File: src/rtl/ip_tx.sv
// IPv4 transmit encapsulator: prefixes a byte stream with a 20-byte header carrying
// dummy length/checksum bytes, then reports the true values on a side channel at packet end.
module ip_tx #(
    parameter int AXI_DATA_WIDTH = 8
) (
    input  logic                      i_clk,
    input  logic                      i_reset_n,
    output logic                      s_ip_hdr_trdy,
    input  logic                      s_ip_hdr_tvalid,
    input  logic [7:0]                s_ip_tos,
    input  logic [15:0]               s_ip_id,
    input  logic [7:0]                s_ip_ttl,
    input  logic [7:0]                s_ip_protocol,
    input  logic [31:0]               s_ip_src_addr,
    input  logic [31:0]               s_ip_dst_addr,
    input  logic [AXI_DATA_WIDTH-1:0] s_tx_axis_tdata,
    input  logic                      s_tx_axis_tvalid,
    input  logic                      s_tx_axis_tlast,
    output logic                      s_tx_axis_trdy,
    output logic [AXI_DATA_WIDTH-1:0] m_tx_axis_tdata,
    output logic                      m_tx_axis_tvalid,
    output logic                      m_tx_axis_tlast,
    input  logic                      m_tx_axis_trdy,
    output logic                      m_ip_info_tvalid,
    output logic [15:0]               m_ip_total_len,
    output logic [15:0]               m_ip_hdr_checksum
);

    typedef enum logic [1:0] {IDLE, IP_HDR, IP_PAYLOAD} state_t;

    state_t      state;
    logic [4:0]  hdr_idx;
    logic [4:0]  hdr_next;
    logic [15:0] pay_count;
    logic [7:0]  tos;
    logic [15:0] id;
    logic [7:0]  ttl;
    logic [7:0]  protocol;
    logic [31:0] src_addr;
    logic [31:0] dst_addr;
    logic [19:0] fixed_sum;
    logic [7:0]  next_hdr_byte;
    logic [15:0] final_len;
    logic [19:0] full_sum;
    logic [16:0] fold1;
    logic [15:0] fold2;
    logic        out_hs;
    logic        in_hs;

    assign out_hs         = m_tx_axis_tvalid & m_tx_axis_trdy;
    assign in_hs          = s_tx_axis_tvalid & s_tx_axis_trdy;
    assign s_ip_hdr_trdy  = (state == IDLE) && !m_tx_axis_tvalid;
    assign s_tx_axis_trdy = (state == IP_PAYLOAD) && (m_tx_axis_trdy || !m_tx_axis_tvalid);
    assign hdr_next       = hdr_idx + 5'd1;

    always_comb begin
        next_hdr_byte = 8'h00;
        case (hdr_next)
            5'd0:  next_hdr_byte = 8'h45;
            5'd1:  next_hdr_byte = tos;
            5'd2:  next_hdr_byte = 8'hBE;
            5'd3:  next_hdr_byte = 8'hEF;
            5'd4:  next_hdr_byte = id[15:8];
            5'd5:  next_hdr_byte = id[7:0];
            5'd6:  next_hdr_byte = 8'h40;
            5'd7:  next_hdr_byte = 8'h00;
            5'd8:  next_hdr_byte = ttl;
            5'd9:  next_hdr_byte = protocol;
            5'd10: next_hdr_byte = 8'hDE;
            5'd11: next_hdr_byte = 8'hAD;
            5'd12: next_hdr_byte = src_addr[31:24];
            5'd13: next_hdr_byte = src_addr[23:16];
            5'd14: next_hdr_byte = src_addr[15:8];
            5'd15: next_hdr_byte = src_addr[7:0];
            5'd16: next_hdr_byte = dst_addr[31:24];
            5'd17: next_hdr_byte = dst_addr[23:16];
            5'd18: next_hdr_byte = dst_addr[15:8];
            5'd19: next_hdr_byte = dst_addr[7:0];
            default: next_hdr_byte = 8'h00;
        endcase
    end

    // The count still excludes the tlast byte when this is consumed, hence 21 rather than 20.
    always_comb begin
        final_len = 16'd21 + pay_count;
        full_sum  = fixed_sum + 20'(final_len);
        fold1     = 17'(full_sum[15:0]) + 17'(full_sum[19:16]);
        fold2     = fold1[15:0] + 16'(fold1[16]);
    end

    always_ff @(posedge i_clk) begin
        if (!i_reset_n) begin
            state             <= IDLE;
            hdr_idx           <= 5'd0;
            pay_count         <= 16'd0;
            tos               <= 8'h00;
            id                <= 16'h0000;
            ttl               <= 8'h00;
            protocol          <= 8'h00;
            src_addr          <= 32'h0;
            dst_addr          <= 32'h0;
            fixed_sum         <= 20'h0;
            m_tx_axis_tdata   <= '0;
            m_tx_axis_tvalid  <= 1'b0;
            m_tx_axis_tlast   <= 1'b0;
            m_ip_info_tvalid  <= 1'b0;
            m_ip_total_len    <= 16'h0;
            m_ip_hdr_checksum <= 16'h0;
        end else begin
            m_ip_info_tvalid <= 1'b0;
            case (state)
                IDLE: begin
                    if (s_ip_hdr_tvalid && s_ip_hdr_trdy) begin
                        tos              <= s_ip_tos;
                        id               <= s_ip_id;
                        ttl              <= s_ip_ttl;
                        protocol         <= s_ip_protocol;
                        src_addr         <= s_ip_src_addr;
                        dst_addr         <= s_ip_dst_addr;
                        pay_count        <= 16'd0;
                        hdr_idx          <= 5'd0;
                        m_tx_axis_tdata  <= 8'h45;
                        m_tx_axis_tvalid <= 1'b1;
                        m_tx_axis_tlast  <= 1'b0;
                        state            <= IP_HDR;
                    end else if (out_hs) begin
                        m_tx_axis_tvalid <= 1'b0;
                        m_tx_axis_tlast  <= 1'b0;
                    end
                end
                IP_HDR: begin
                    // Fields are frozen here, so the length-independent part of the sum is ready long before packet end.
                    fixed_sum <= 20'({8'h45, tos}) + 20'(id) + 20'h04000 + 20'({ttl, protocol})
                               + 20'(src_addr[31:16]) + 20'(src_addr[15:0])
                               + 20'(dst_addr[31:16]) + 20'(dst_addr[15:0]);
                    if (out_hs) begin
                        if (hdr_idx == 5'd19) begin
                            m_tx_axis_tvalid <= 1'b0;
                            state            <= IP_PAYLOAD;
                        end else begin
                            hdr_idx         <= hdr_next;
                            m_tx_axis_tdata <= next_hdr_byte;
                        end
                    end
                end
                IP_PAYLOAD: begin
                    if (in_hs) begin
                        m_tx_axis_tdata  <= s_tx_axis_tdata;
                        m_tx_axis_tlast  <= s_tx_axis_tlast;
                        m_tx_axis_tvalid <= 1'b1;
                        pay_count        <= pay_count + 16'd1;
                        if (s_tx_axis_tlast) begin
                            state             <= IDLE;
                            m_ip_info_tvalid  <= 1'b1;
                            m_ip_total_len    <= final_len;
                            m_ip_hdr_checksum <= ~fold2;
                        end
                    end else if (out_hs) begin
                        m_tx_axis_tvalid <= 1'b0;
                        m_tx_axis_tlast  <= 1'b0;
                    end
                end
                default: state <= IDLE;
            endcase
        end
    end

endmodule

File: config.mk
export PLATFORM = ihp-sg13g2
export DESIGN_NAME = ip_tx
export DESIGN_NICKNAME = d
export VERILOG_FILES = /design/src/rtl/ip_tx.sv
export SDC_FILE = /design/constraint.sdc
export NUM_CORES = 1
export LEC_CHECK = 0
export ABC_CLOCK_PERIOD_IN_PS = 7000
export BUFFER_PORTS_ARGS = -buffer_cell sg13g2_buf_4
export CAP_MARGIN = 20
export CORE_ASPECT_RATIO = 0.6
export CORE_MARGIN = 30
export CORE_UTILIZATION = 60
export DETAILED_ROUTE_END_ITERATION = 7
export PLACE_DENSITY = 0.77
export RECOVER_POWER = 25
export SETUP_SLACK_MARGIN = 0.02
export SLEW_MARGIN = 20
export SYNTH_ARGS = -nofsm -noshare
export SYNTH_HDL_FRONTEND = slang
export SYNTH_SLANG_ARGS = --single-unit
export TNS_END_PERCENT = 1
File: constraint.sdc
create_clock -name i_clk -period 7 [get_ports i_clk]
set_input_delay 0.7 -clock i_clk [delete_from_list [all_inputs] [get_ports i_clk]]
set_output_delay 0.7 -clock i_clk [all_outputs]
set_load 0.02 [all_outputs]
==> results.yml, run 1 <==
timing:
  hold_viol_final: 0
  clock.fmax_mhz: 242
  skew_ps: 9.60
  drv_fanout: 1
  fin_setup_tns_ps: 0
  setup_violations: 0
  timing.hold.ws_ps: 292
  rsz0062_at_grt: "no"
  finalCritPeriodShare_pct: 59.1
  maxSlewViolCount: 0
  period_needed_ps: 4140
  relSlewSlack_pct: 47.9
  tightest_slew_ps: 1310
floorplanning:
  ios: 163
  start_util_pct: 60.9
  fp.dieW_um: 340
  row_count: 44
  coreArea_mm2: 0.0465
  die_area_mm2: 0.0777
  n_tap_cell: 0
  die_y_um: 228
place:
  placed_cell_area_mm2: 0.0307
  gp_congestion: 0.522
  dp_hpwl_um: 54900
  io_buffers: 162
cts:
  ctsResizeCount: 0
  cts-root-buf: "buf_16"
  hold_buffers: 0
  cts_tree: "built"
  htreeDepth: 5
  clk_path_buf_depth: 3
  cts_setup_buffers: 0
  clkTransAtPathRegs_ps: 20
  numCtsBuffers: 49
  clkLatencyLatePin_ps: 300
  cts.sinks: 189
grt:
  grt_max_degree: 17
  grt_first_pass_wirelength_um: 102000
  grt_pass1_vias: 14356
  grt_usage_pct: 11.1
  overflow: 0
  antenna_found_initial: 0
yosys:
  ys.warnings.count: 1
  synth_common_cells: "buf_1, nor2_1, xnor2_1"
  synth_comb_area_leader: "simple AND/OR/NAND/NOR gates"
  synth_top_area_share_pct: 32.7
  synth_flop_cell: "dfrbpq_1"
  yosys_register_bits: 189
  yosysSeqAreaShare_pct: 32.7
  synth_area_leaders: "dfrbpq_1, xnor2_1, mux2_1"
  yosysUniqueCellTypes: 38
  yosysTopAreaCell: "dfrbpq_1"
  yosys-mux-area-fraction_pct: 8.07
  netlist_instances: 2107
  synth_most_common_cell: "buf_1"
  syn_avg_cell_area_um2: 13.4
  synth-xor-area-share_pct: 11.7
  syn_area_mm2: 0.0283
  synth_compound_area_share_pct: 15.2
  synth-simple-area-share_pct: 23.7
power_and_ir_drop:
  power.switching_mw: 0.977
  combPwrFrac_pct: 22.3
  ir_drop_mv: 6.03
  clkPwrFrac_pct: 36.3
  p_leak_nw: 1080
  power_density_mw_per_mm2: 120
  p_int_mw: 2.95
  swShare_pct: 24.9
  pwr-share-seq_pct: 41.4
drt:
  vias: 14525
  wire_per_inst_um: 28.8
  dr.pass1.iters: 5
  totalWireLength_um: 67300
  vias_per_cell: 6.21
  drc: 0
  drt_iter0_drc: 940
  antenna_left: 0
worst_setup_path:
  critical_path_class: "reg -> reg"
  endpoint_kind: "flip-flop"
  cp.required_ps: 7170
  cp.arrival_ps: 4310
  start_kind: "flip-flop"
  reg2reg_slack_ps: 2860
  rr_worst_depth: 22
  r2r-end: "fixed_sum[18]$_SDFFE_PN0P_"
  cp_max_fo: 7
  r2r-start: "id[2]$_SDFFE_PN0P_"
run_status:
  status: "finished with violations"
  violations: "fanout limit"
worst_hold_path:
  hold_start: "m_ip_hdr_checksum[1]$_SDFFE_PN0P_"
  whs_endpoint: "m_ip_hdr_checksum[1]$_SDFFE_PN0P_"
  hp-class: "reg -> reg"
  min_path_cells: 2
job:
  drv_cap: 0
final_layout:
  drive_gt1_share_pct: 7.78
  antenna-diode-count: 0
  final_area_mm2: 0.0326
  fin_nets: 2456
  area_delta_synth_final_pct: 15.2
==> metal layers <==
metal / vias up / wire (µm) / track usage, %
Metal5: - / 1030 / 0.492
Metal2: 6505 / 31900 / 25.4
Metal1: 7404 / - / -
Metal4: 60 / 2760 / 0.238
Metal3: 556 / 31600 / 19.0
==> cell usage in the layout, fill, tap and decap left out, types with 2 or more instances in the layout <==
| cell | netlist | final |
|---|---|---|
| a21o_1 | 25 | 25 |
| a21oi_1 | 142 | 142 |
| a21oi_2 | 3 | 3 |
| a221oi_1 | 26 | 26 |
| a22oi_1 | 83 | 83 |
| and2_1 | 146 | 146 |
| and3_1 | 7 | 7 |
| and4_1 | 11 | 11 |
| buf_1 | 238 | 140 |
| buf_16 | 0 | 49 |
| buf_4 | 6 | 119 |
| dfrbpq_1 | 189 | 189 |
| inv_1 | 71 | 74 |
| mux2_1 | 126 | 126 |
| nand2_1 | 177 | 177 |
| nand2b_1 | 20 | 20 |
| nand3_1 | 52 | 52 |
| nand3b_1 | 5 | 5 |
| nand4_1 | 15 | 15 |
| nor2_1 | 230 | 230 |
| nor2b_1 | 20 | 20 |
| nor3_1 | 57 | 57 |
| nor3_2 | 2 | 2 |
| nor4_1 | 11 | 11 |
| nor4_2 | 4 | 4 |
| o21ai_1 | 149 | 149 |
| or2_1 | 31 | 31 |
| or3_1 | 2 | 2 |
| or4_1 | 2 | 2 |
| tiehi | 1 | 189 |
| xnor2_1 | 191 | 191 |
| xor2_1 | 37 | 37 |
==> registers in the layout, summed over array words and instances (netlist names), 2 cells and up <==
name / cells
state: 2
tos: 8
m_ip_total_len: 16
protocol: 8
id: 16
pay_count: 16
m_ip_hdr_checksum: 16
hdr_idx: 5
m_tx_axis_tdata: 8
src_addr: 32
ttl: 8
dst_addr: 32
fixed_sum: 19
==> power by group through the flow <==
stage / Combinational (mW) / Clock [mW] / Sequential, mW
after CTS: 0.864 / 1.43 / 1.62
after global routing: 0.958 / 1.48 / 1.63
final: 0.876 / 1.42 / 1.63
after detailed placement: 0.857 / 0 / 1.63
after floorplan: 0.730 / 0 / 1.57
after global placement: 0.824 / 0 / 1.63
==> worst max-delay path, cell delays in order (launching register included) <==
cell and delay [ps]:
dfrbpq_1 230, o21ai_1 170, and2_1 200, xnor2_1 280, xnor2_1 210, nand3_1 180, nand2_2 70, xnor2_1 150
o21ai_1 220, nand4_1 260, nand3_1 210, a221oi_1 180, o21ai_1 70, and4_1 290, a22oi_1 110, or4_2 310
buf_1 160, a22oi_1 140, nor4_2 70, nor2_2 150, nor2_1 70, a221oi_1 180, a21oi_1 100
==> metrics by stage <==
stage          util (%)  setup WS (ps)  std cells  total power [mW]
6_report           70.1           2860       2339              3.92
5_1_grt            70.1           2500       2339              4.07
4_1_cts            70.8           2940       2339              3.92
3_5_place_dp       65.9           3040       2287              2.49
3_3_place_gp       65.9           3220       2287              2.46
2_1_floorplan         -           3600       2295              2.30
==> layout make-up <==
class                           count  area (µm²)
Multi-Input combinational cell   1578       16600
Fill cell                        2245       13900
Sequential cell                   189        9260
Timing Repair Buffer              259        2740
Clock buffer                       49        2220
Tie cell                          189        1370
Inverter                           72         394
Clock inverter                      3        16.3
==> cell families after synthesis <==
logic type      count (synthesis)
flops                         189
compound gates                429
buf+inv                       339
other cells                     1
mux                           126
simple gates                  795
xor+xnor                      228
==> how the worst max path moves through the flow <==
stage                                   startpoint                         end  slack (ps)  cells past startpoint
after global routing            id[2]$_SDFFE_PN0P_  fixed_sum[18]$_SDFFE_PN0P_        2500                     22
final                           id[2]$_SDFFE_PN0P_  fixed_sum[18]$_SDFFE_PN0P_        2860                     22
after floorplan                 id[2]$_SDFFE_PN0P_  fixed_sum[15]$_SDFFE_PN0P_        3600                     27
after detailed placement  src_addr[1]$_SDFFE_PN0P_  fixed_sum[15]$_SDFFE_PN0P_        3040                     22
after global placement          id[2]$_SDFFE_PN0P_  fixed_sum[17]$_SDFFE_PN0P_        3220                     22
after CTS                       id[2]$_SDFFE_PN0P_  fixed_sum[18]$_SDFFE_PN0P_        2940                     22
Note: power is estimated with default switching activity, not from simulation.
==> run 2: changes to the inputs <==
--- a/config.mk
+++ b/config.mk
@@ -5,7 +5,7 @@
 export SDC_FILE = /design/constraint.sdc
 export NUM_CORES = 1
 export LEC_CHECK = 0
-export ABC_CLOCK_PERIOD_IN_PS = 7000
+export ABC_CLOCK_PERIOD_IN_PS = 3900
 export BUFFER_PORTS_ARGS = -buffer_cell sg13g2_buf_4
 export CAP_MARGIN = 20
 export CORE_ASPECT_RATIO = 0.6
==> constraint.sdc (replaced) <==
create_clock -name i_clk -period 3.9 [get_ports i_clk]
set_input_delay 0.39 -clock i_clk [delete_from_list [all_inputs] [get_ports i_clk]]
set_output_delay 0.39 -clock i_clk [all_outputs]
set_load 0.02 [all_outputs]
==> run 2 against run 1 <==
Effect of this change:
- the flow still finishes with violations (fanout limit)
- core utilization grew 0.93 points
- setup slack lost 2800 ps
- sequential share of layout area shrank 0.35 points
- global-route usage grew 0.23 points
- critical endpoint unchanged
- largest power group unchanged
==> results.yml, run 2 (synthesized netlist as in run 1, its figures left out) <==
grt:
  grt_first_pass_wirelength_um: 104000
  antenna_found_initial: 0
  overflow: 0
  grt_pass1_vias: 14861
  grt_max_degree: 17
  grt_usage_pct: 11.4
timing:
  drv_fanout: 1
  hold_viol_final: 0
  skew_ps: 7.05
  setup_violations: 0
  layout_setup_ws_ps: 91.1
  fin_setup_tns_ps: 0
  period_needed_ps: 3810
  timing.hold.ws_ps: 291
  rsz0062_at_grt: "yes"
  tightest_slew_ps: 1060
  relSlewSlack_pct: 57.6
  maxSlewViolCount: 0
  finalCritPeriodShare_pct: 97.7
  clock.fmax_mhz: 263
cts:
  clkTransAtPathRegs_ps: 20
  cts_tree: "built"
  clkLatencyLatePin_ps: 300
  htreeDepth: 5
  cts-root-buf: "buf_16"
  clk_path_buf_depth: 3
  numCtsBuffers: 49
  cts.sinks: 189
drt:
  vias_per_cell: 6.31
  drt_iter0_drc: 1009
  vias: 15062
  wire_per_inst_um: 29.0
  totalWireLength_um: 69100
  drc: 0
  dr.pass1.iters: 5
  antenna_left: 0
place:
  pre_cts_ws_ps: -14.2
  placed_cell_area_mm2: 0.0308
  gp_congestion: 0.530
  io_buffers: 162
  dp_hpwl_um: 56000
  dp.cells: 2301
worst_setup_path:
  path_buf_inv: 3
  cp.required_ps: 4070
  cpPeakStageDelay_ps: 340
  cp_max_fo: 7
  endpoint_kind: "flip-flop"
  critical_path_class: "reg -> reg"
  start_kind: "flip-flop"
  path_cells: "xnor2_1, mux2_1, mux2_1, o21ai_1, mux2_1, a21o_1, nor2_1, o21ai_1, nand4_1, buf_2, nand3_1, buf_4, buf_1, a221oi_1, o21ai_1, and4_2, a22oi_1, or4_2, a22oi_1, nor3_1, nor2_2, nor2_1, a221oi_1, a21oi_1"
  crit_slowest_cell: "or4_2"
  cpLargestDelayFamily: "simple AND/OR/NAND/NOR gates"
  cp.arrival_ps: 3980
floorplanning:
  row_count: 44
  die_y_um: 228
  fp.dieW_um: 340
  ios: 163
  n_tap_cell: 0
  start_util_pct: 60.9
  coreArea_mm2: 0.0465
  die_area_mm2: 0.0777
final_layout:
  mostFrequentLayoutCells: "nor2_1, xnor2_1, tiehi, dfrbpq_1, buf_1"
  seq_area_mm2: 0.00927
  area_delta_synth_final_pct: 16.7
  multi_input_area_mm2: 0.0167
  final_core_util_pct: 71.0
  antenna-diode-count: 0
  n_fill_cell: 2258
  fin_cells: 2386
  final_common_cell: "nor2_1"
  largest_registers: "dst_addr: 32 flops, src_addr: 32 flops, fixed_sum: 19 flops"
  drive_gt1_share_pct: 8.80
  fin_nets: 2503
  final_area_mm2: 0.0331
power_and_ir_drop:
  ir_drop_mv: 6.13
  p_leak_nw: 1040
  power.total_mw: 7.09
  power_density_mw_per_mm2: 214
job:
  drv_cap: 0
run_status:
  status: "finished with violations"
  violations: "fanout limit"
worst_hold_path:
  hp-class: "reg -> reg"
==> run 2: changes by cell type in the layout (fill, tap and decap cells not counted), moves of 3 or more <==
cell	before	now
buf_1	140	177
buf_2	0	9
dfrbpq_1	189	185
dfrbpq_2	0	4
nand2_1	177	174
nand2_2	1	4
nor2_1	230	226
nor2_2	1	5
==> run 2: report_power, final <==
part / switching, mW / internal [mW]
logic: 0.908 / 0.699
registers: 0.135 / 2.79
clock network: 0.735 / 1.82
total: 1.78 / 5.31
==> run 2: layout make-up <==
class	count	share of cell area [%]
multi-input combinational	1578	50.4
sequential	189	28.0
timing repair buffer	306	9.40
tie	189	4.15
inverter	72	1.19
clock inverter	3	0.0494
clock buffer	49	6.72
==> run 2: metal layers <==
| metal | up-vias | track usage, % | wire, µm |
|---|---|---|---|
| Metal1 | 7501 | - | - |
| Metal3 | 699 | 19.8 | 32900 |
| Metal4 | 42 | 0.331 | 3730 |
| Metal5 | - | 0.0871 | 403 |
| Metal2 | 6820 | 25.8 | 32100 |
==> run 2: path summary, 6_finish.rpt <==
kind	startpoint	end	slack (ps)	depth (start not counted)
worst max-delay path	id[0]$_SDFFE_PN0P_	fixed_sum[18]$_SDFFE_PN0P_	90	24
worst max register to register	id[0]$_SDFFE_PN0P_	fixed_sum[18]$_SDFFE_PN0P_	90	24
worst min-delay path	m_ip_hdr_checksum[3]$_SDFFE_PN0P_	m_ip_hdr_checksum[3]$_SDFFE_PN0P_	290	2
worst min register to register	m_ip_hdr_checksum[3]$_SDFFE_PN0P_	m_ip_hdr_checksum[3]$_SDFFE_PN0P_	290	2
==> run 2: worst reg2reg max path: cells and delay by family (launching register included) <==
family	cells	stage delay [ps]
buffers and inverters	3	310
AOI/OAI and AO/OA	9	1160
DFF	1	270
xor gates and xnor gates	1	210
muxes	3	530
and+or+nand+nor	8	1210
==> run 2: repair_timing <==
| item | CTS | global route |
|---|---|---|
| setup endpoints to repair | 3 | 17 |
| resized for setup | 0 | 19 |
| hold buffers | 0 | 0 |
| pin swaps | 2 | 24 |
| setup buffers | 2 | 31 |
==> run 3: changes to the inputs <==
--- a/config.mk
+++ b/config.mk
@@ -10,9 +10,9 @@
 export CAP_MARGIN = 20
 export CORE_ASPECT_RATIO = 0.6
 export CORE_MARGIN = 30
-export CORE_UTILIZATION = 60
+export CORE_UTILIZATION = 62
 export DETAILED_ROUTE_END_ITERATION = 7
-export PLACE_DENSITY = 0.77
+export PLACE_DENSITY = 0.8
 export RECOVER_POWER = 25
 export SETUP_SLACK_MARGIN = 0.02
 export SLEW_MARGIN = 20
==> run 3 against run 2 <==
Effect of this change:
- clock skew about the same
- sequential power about the same
- clock power is 27% lower
- count of clock-buffer cells in the layout did not move
- setup slack improved by 64 ps
- routed wire length down 0.58%
- flip-flop and latch count is the same
- final area decreased by 1.9%
- the run still ends with fanout limit unresolved
- critical endpoint unchanged
==> results.yml, run 3 (synthesized netlist as in run 1, its figures left out) <==
run_status:
  status: "finished with violations"
  violations: "fanout limit"
place:
  gp_congestion: 0.515
  dp_hpwl_um: 55800
  placed_cell_area_mm2: 0.0308
  io_buffers: 162
  pre_cts_ws_ps: -16.5
worst_hold_path:
  hold_start: "s_tx_axis_tdata[7]"
  min_path_cells: 3
  hp-class: "in -> reg"
worst_setup_path:
  critical_path_class: "reg -> reg"
  cp.required_ps: 4150
  cp_max_fo: 7
  crit_slowest_cell: "or4_2"
  rr_worst_depth: 22
  path_buf_inv: 2
  cpPeakStageDelay_ps: 330
  cpMostUsedCell: "xnor2_1"
  cpLargestDelayFamily: "simple AND/OR/NAND/NOR gates"
  startpoint: "tos[3]$_SDFFE_PN0P_"
  cp.depth: 22
  endpoint_kind: "flip-flop"
  start_kind: "flip-flop"
  path_cells: "xnor2_1, xor2_1, xnor2_1, nand3_1, nand2_2, xnor2_1, o21ai_1, nand4_1, nand3_1, buf_2, a221oi_1, buf_2, o21ai_1, and4_2, a22oi_1, or4_2, a22oi_1, nor4_2, nor2_2, nor2_1, a221oi_1, a21oi_1"
  r2r-start: "tos[3]$_SDFFE_PN0P_"
  cp.arrival_ps: 4000
floorplanning:
  row_count: 43
  start_util_pct: 63.2
  die_area_mm2: 0.0758
  die_y_um: 226
  coreArea_mm2: 0.0448
  n_tap_cell: 0
  ios: 163
  fp.dieW_um: 336
timing:
  relSlewSlack_pct: 55.5
  period_needed_ps: 3740
  layout_setup_ws_ps: 156
  skew_ps: 7.42
  clock.fmax_mhz: 267
  tightest_slew_ps: 1110
  maxSlewViolCount: 0
  setup_violations: 0
  rsz0062_at_grt: "yes"
  finalCritPeriodShare_pct: 96.0
  drv_fanout: 1
  hold_viol_final: 0
power_and_ir_drop:
  p_leak_nw: 960
  power_density_mw_per_mm2: 198
  ir_drop_mv: 4.62
drt:
  drt_iter0_drc: 1025
  totalWireLength_um: 68700
  dr.pass1.iters: 5
  vias_per_cell: 6.25
  antenna_left: 0
  drc: 0
  vias: 14991
  wire_per_inst_um: 28.7
final_layout:
  mostFrequentLayoutCells: "nor2_1, xnor2_1, tiehi, buf_1, dfrbpq_1"
  largest_registers: "dst_addr: 32 flops, src_addr: 32 flops, fixed_sum: 19 flops"
  final_area_mm2: 0.0324
  area_delta_synth_final_pct: 14.5
  seq_area_mm2: 0.00927
  fin_nets: 2515
  final_common_cell: "nor2_1"
  antenna-diode-count: 0
  multi_input_area_mm2: 0.0167
  drive_gt1_share_pct: 8.88
  n_fill_cell: 2119
grt:
  grt_pass1_vias: 14570
  antenna_found_initial: 0
  grt_usage_pct: 11.4
  grt_first_pass_wirelength_um: 102000
  grt_max_degree: 17
  overflow: 0
cts:
  cts-root-buf: "buf_8"
  clkLatencyLatePin_ps: 380
  clkTransAtPathRegs_ps: 30
  cts_tree: "built"
  cts.sinks: 189
  htreeDepth: 5
  numCtsBuffers: 49
  clk_path_buf_depth: 3
  hold_buffers: 0
job:
  drv_cap: 0
run 3: cell count changes in the layout (fill, tap and decap cells not counted), sizes merged:
cell,before,now
buf,354,366
run 3: where the power goes:
group	switching, mW	internal (mW)	total (mW)
Clock	0.655	1.22	1.88
Combinational	0.907	0.710	1.62
Sequential	0.134	2.78	2.92
Total	1.70	4.71	6.41
run 3: per-layer routing:
metal   vias to the layer above  GRT usage [%]  wire length [µm]
Metal1                     7516              -                 -
Metal3                      633           20.2             32600
Metal2                     6800           25.7             32700
Metal5                        -          0.126               506
Metal4                       42          0.195              2910
run 3: stage by stage:
step / util (%) / hold slack [ps] / TNS (ps) / power (mW) / cells
6_report: 72.4 / 233 / 0 / 6.41 / 2398
3_5_place_dp: 68.8 / 292 / -16.5 / 4.47 / 2303
3_3_place_gp: 68.8 / 292 / 0 / 4.40 / 2303
5_1_grt: 72.4 / 206 / -268 / 6.65 / 2398
2_1_floorplan: - / 280 / 0 / 4.13 / 2295
4_1_cts: 72.3 / 206 / 0 / 6.34 / 2361
run 3: area by class of cell:
class,count,area share (%)
clock buffers,49,4.64
multi-input cells,1578,51.3
clock inverters,3,0.0503
tie cells,189,4.23
inverters,72,1.21
repair buffers,318,9.96
flip-flops and latches,189,28.6
run 3: worst reg2reg max path, stage by stage (launching register included):
cell and delay, ps:
dfrbpq_1 240, xnor2_1 180, xor2_1 290, xnor2_1 220, nand3_1 200, nand2_2 70
xnor2_1 140, o21ai_1 200, nand4_1 240, nand3_1 80, buf_2 130, a221oi_1 100
buf_2 120, o21ai_1 50, and4_2 270, a22oi_1 90, or4_2 330, a22oi_1 140
nor4_2 60, nor2_2 140, nor2_1 80, a221oi_1 170, a21oi_1 100
run 3: path summary, 6_finish.rpt:
kind / end / slack [ps]
worst max-delay path: fixed_sum[18]$_SDFFE_PN0P_ / 160
worst min-delay path: m_tx_axis_tdata[7]$_SDFFE_PN0P_ / 230
worst max register to register: fixed_sum[18]$_SDFFE_PN0P_ / 160
worst min register to register: m_ip_total_len[5]$_SDFFE_PN0P_ / 300
run 3: what timing repair did:
action                                  in CTS  in global routing
pin swaps                                    3                 32
endpoints found under the setup margin       4                 13
setup buffers                                6                 37
gates resized for setup                      0                 17
hold endpoints to repair                     0                  0
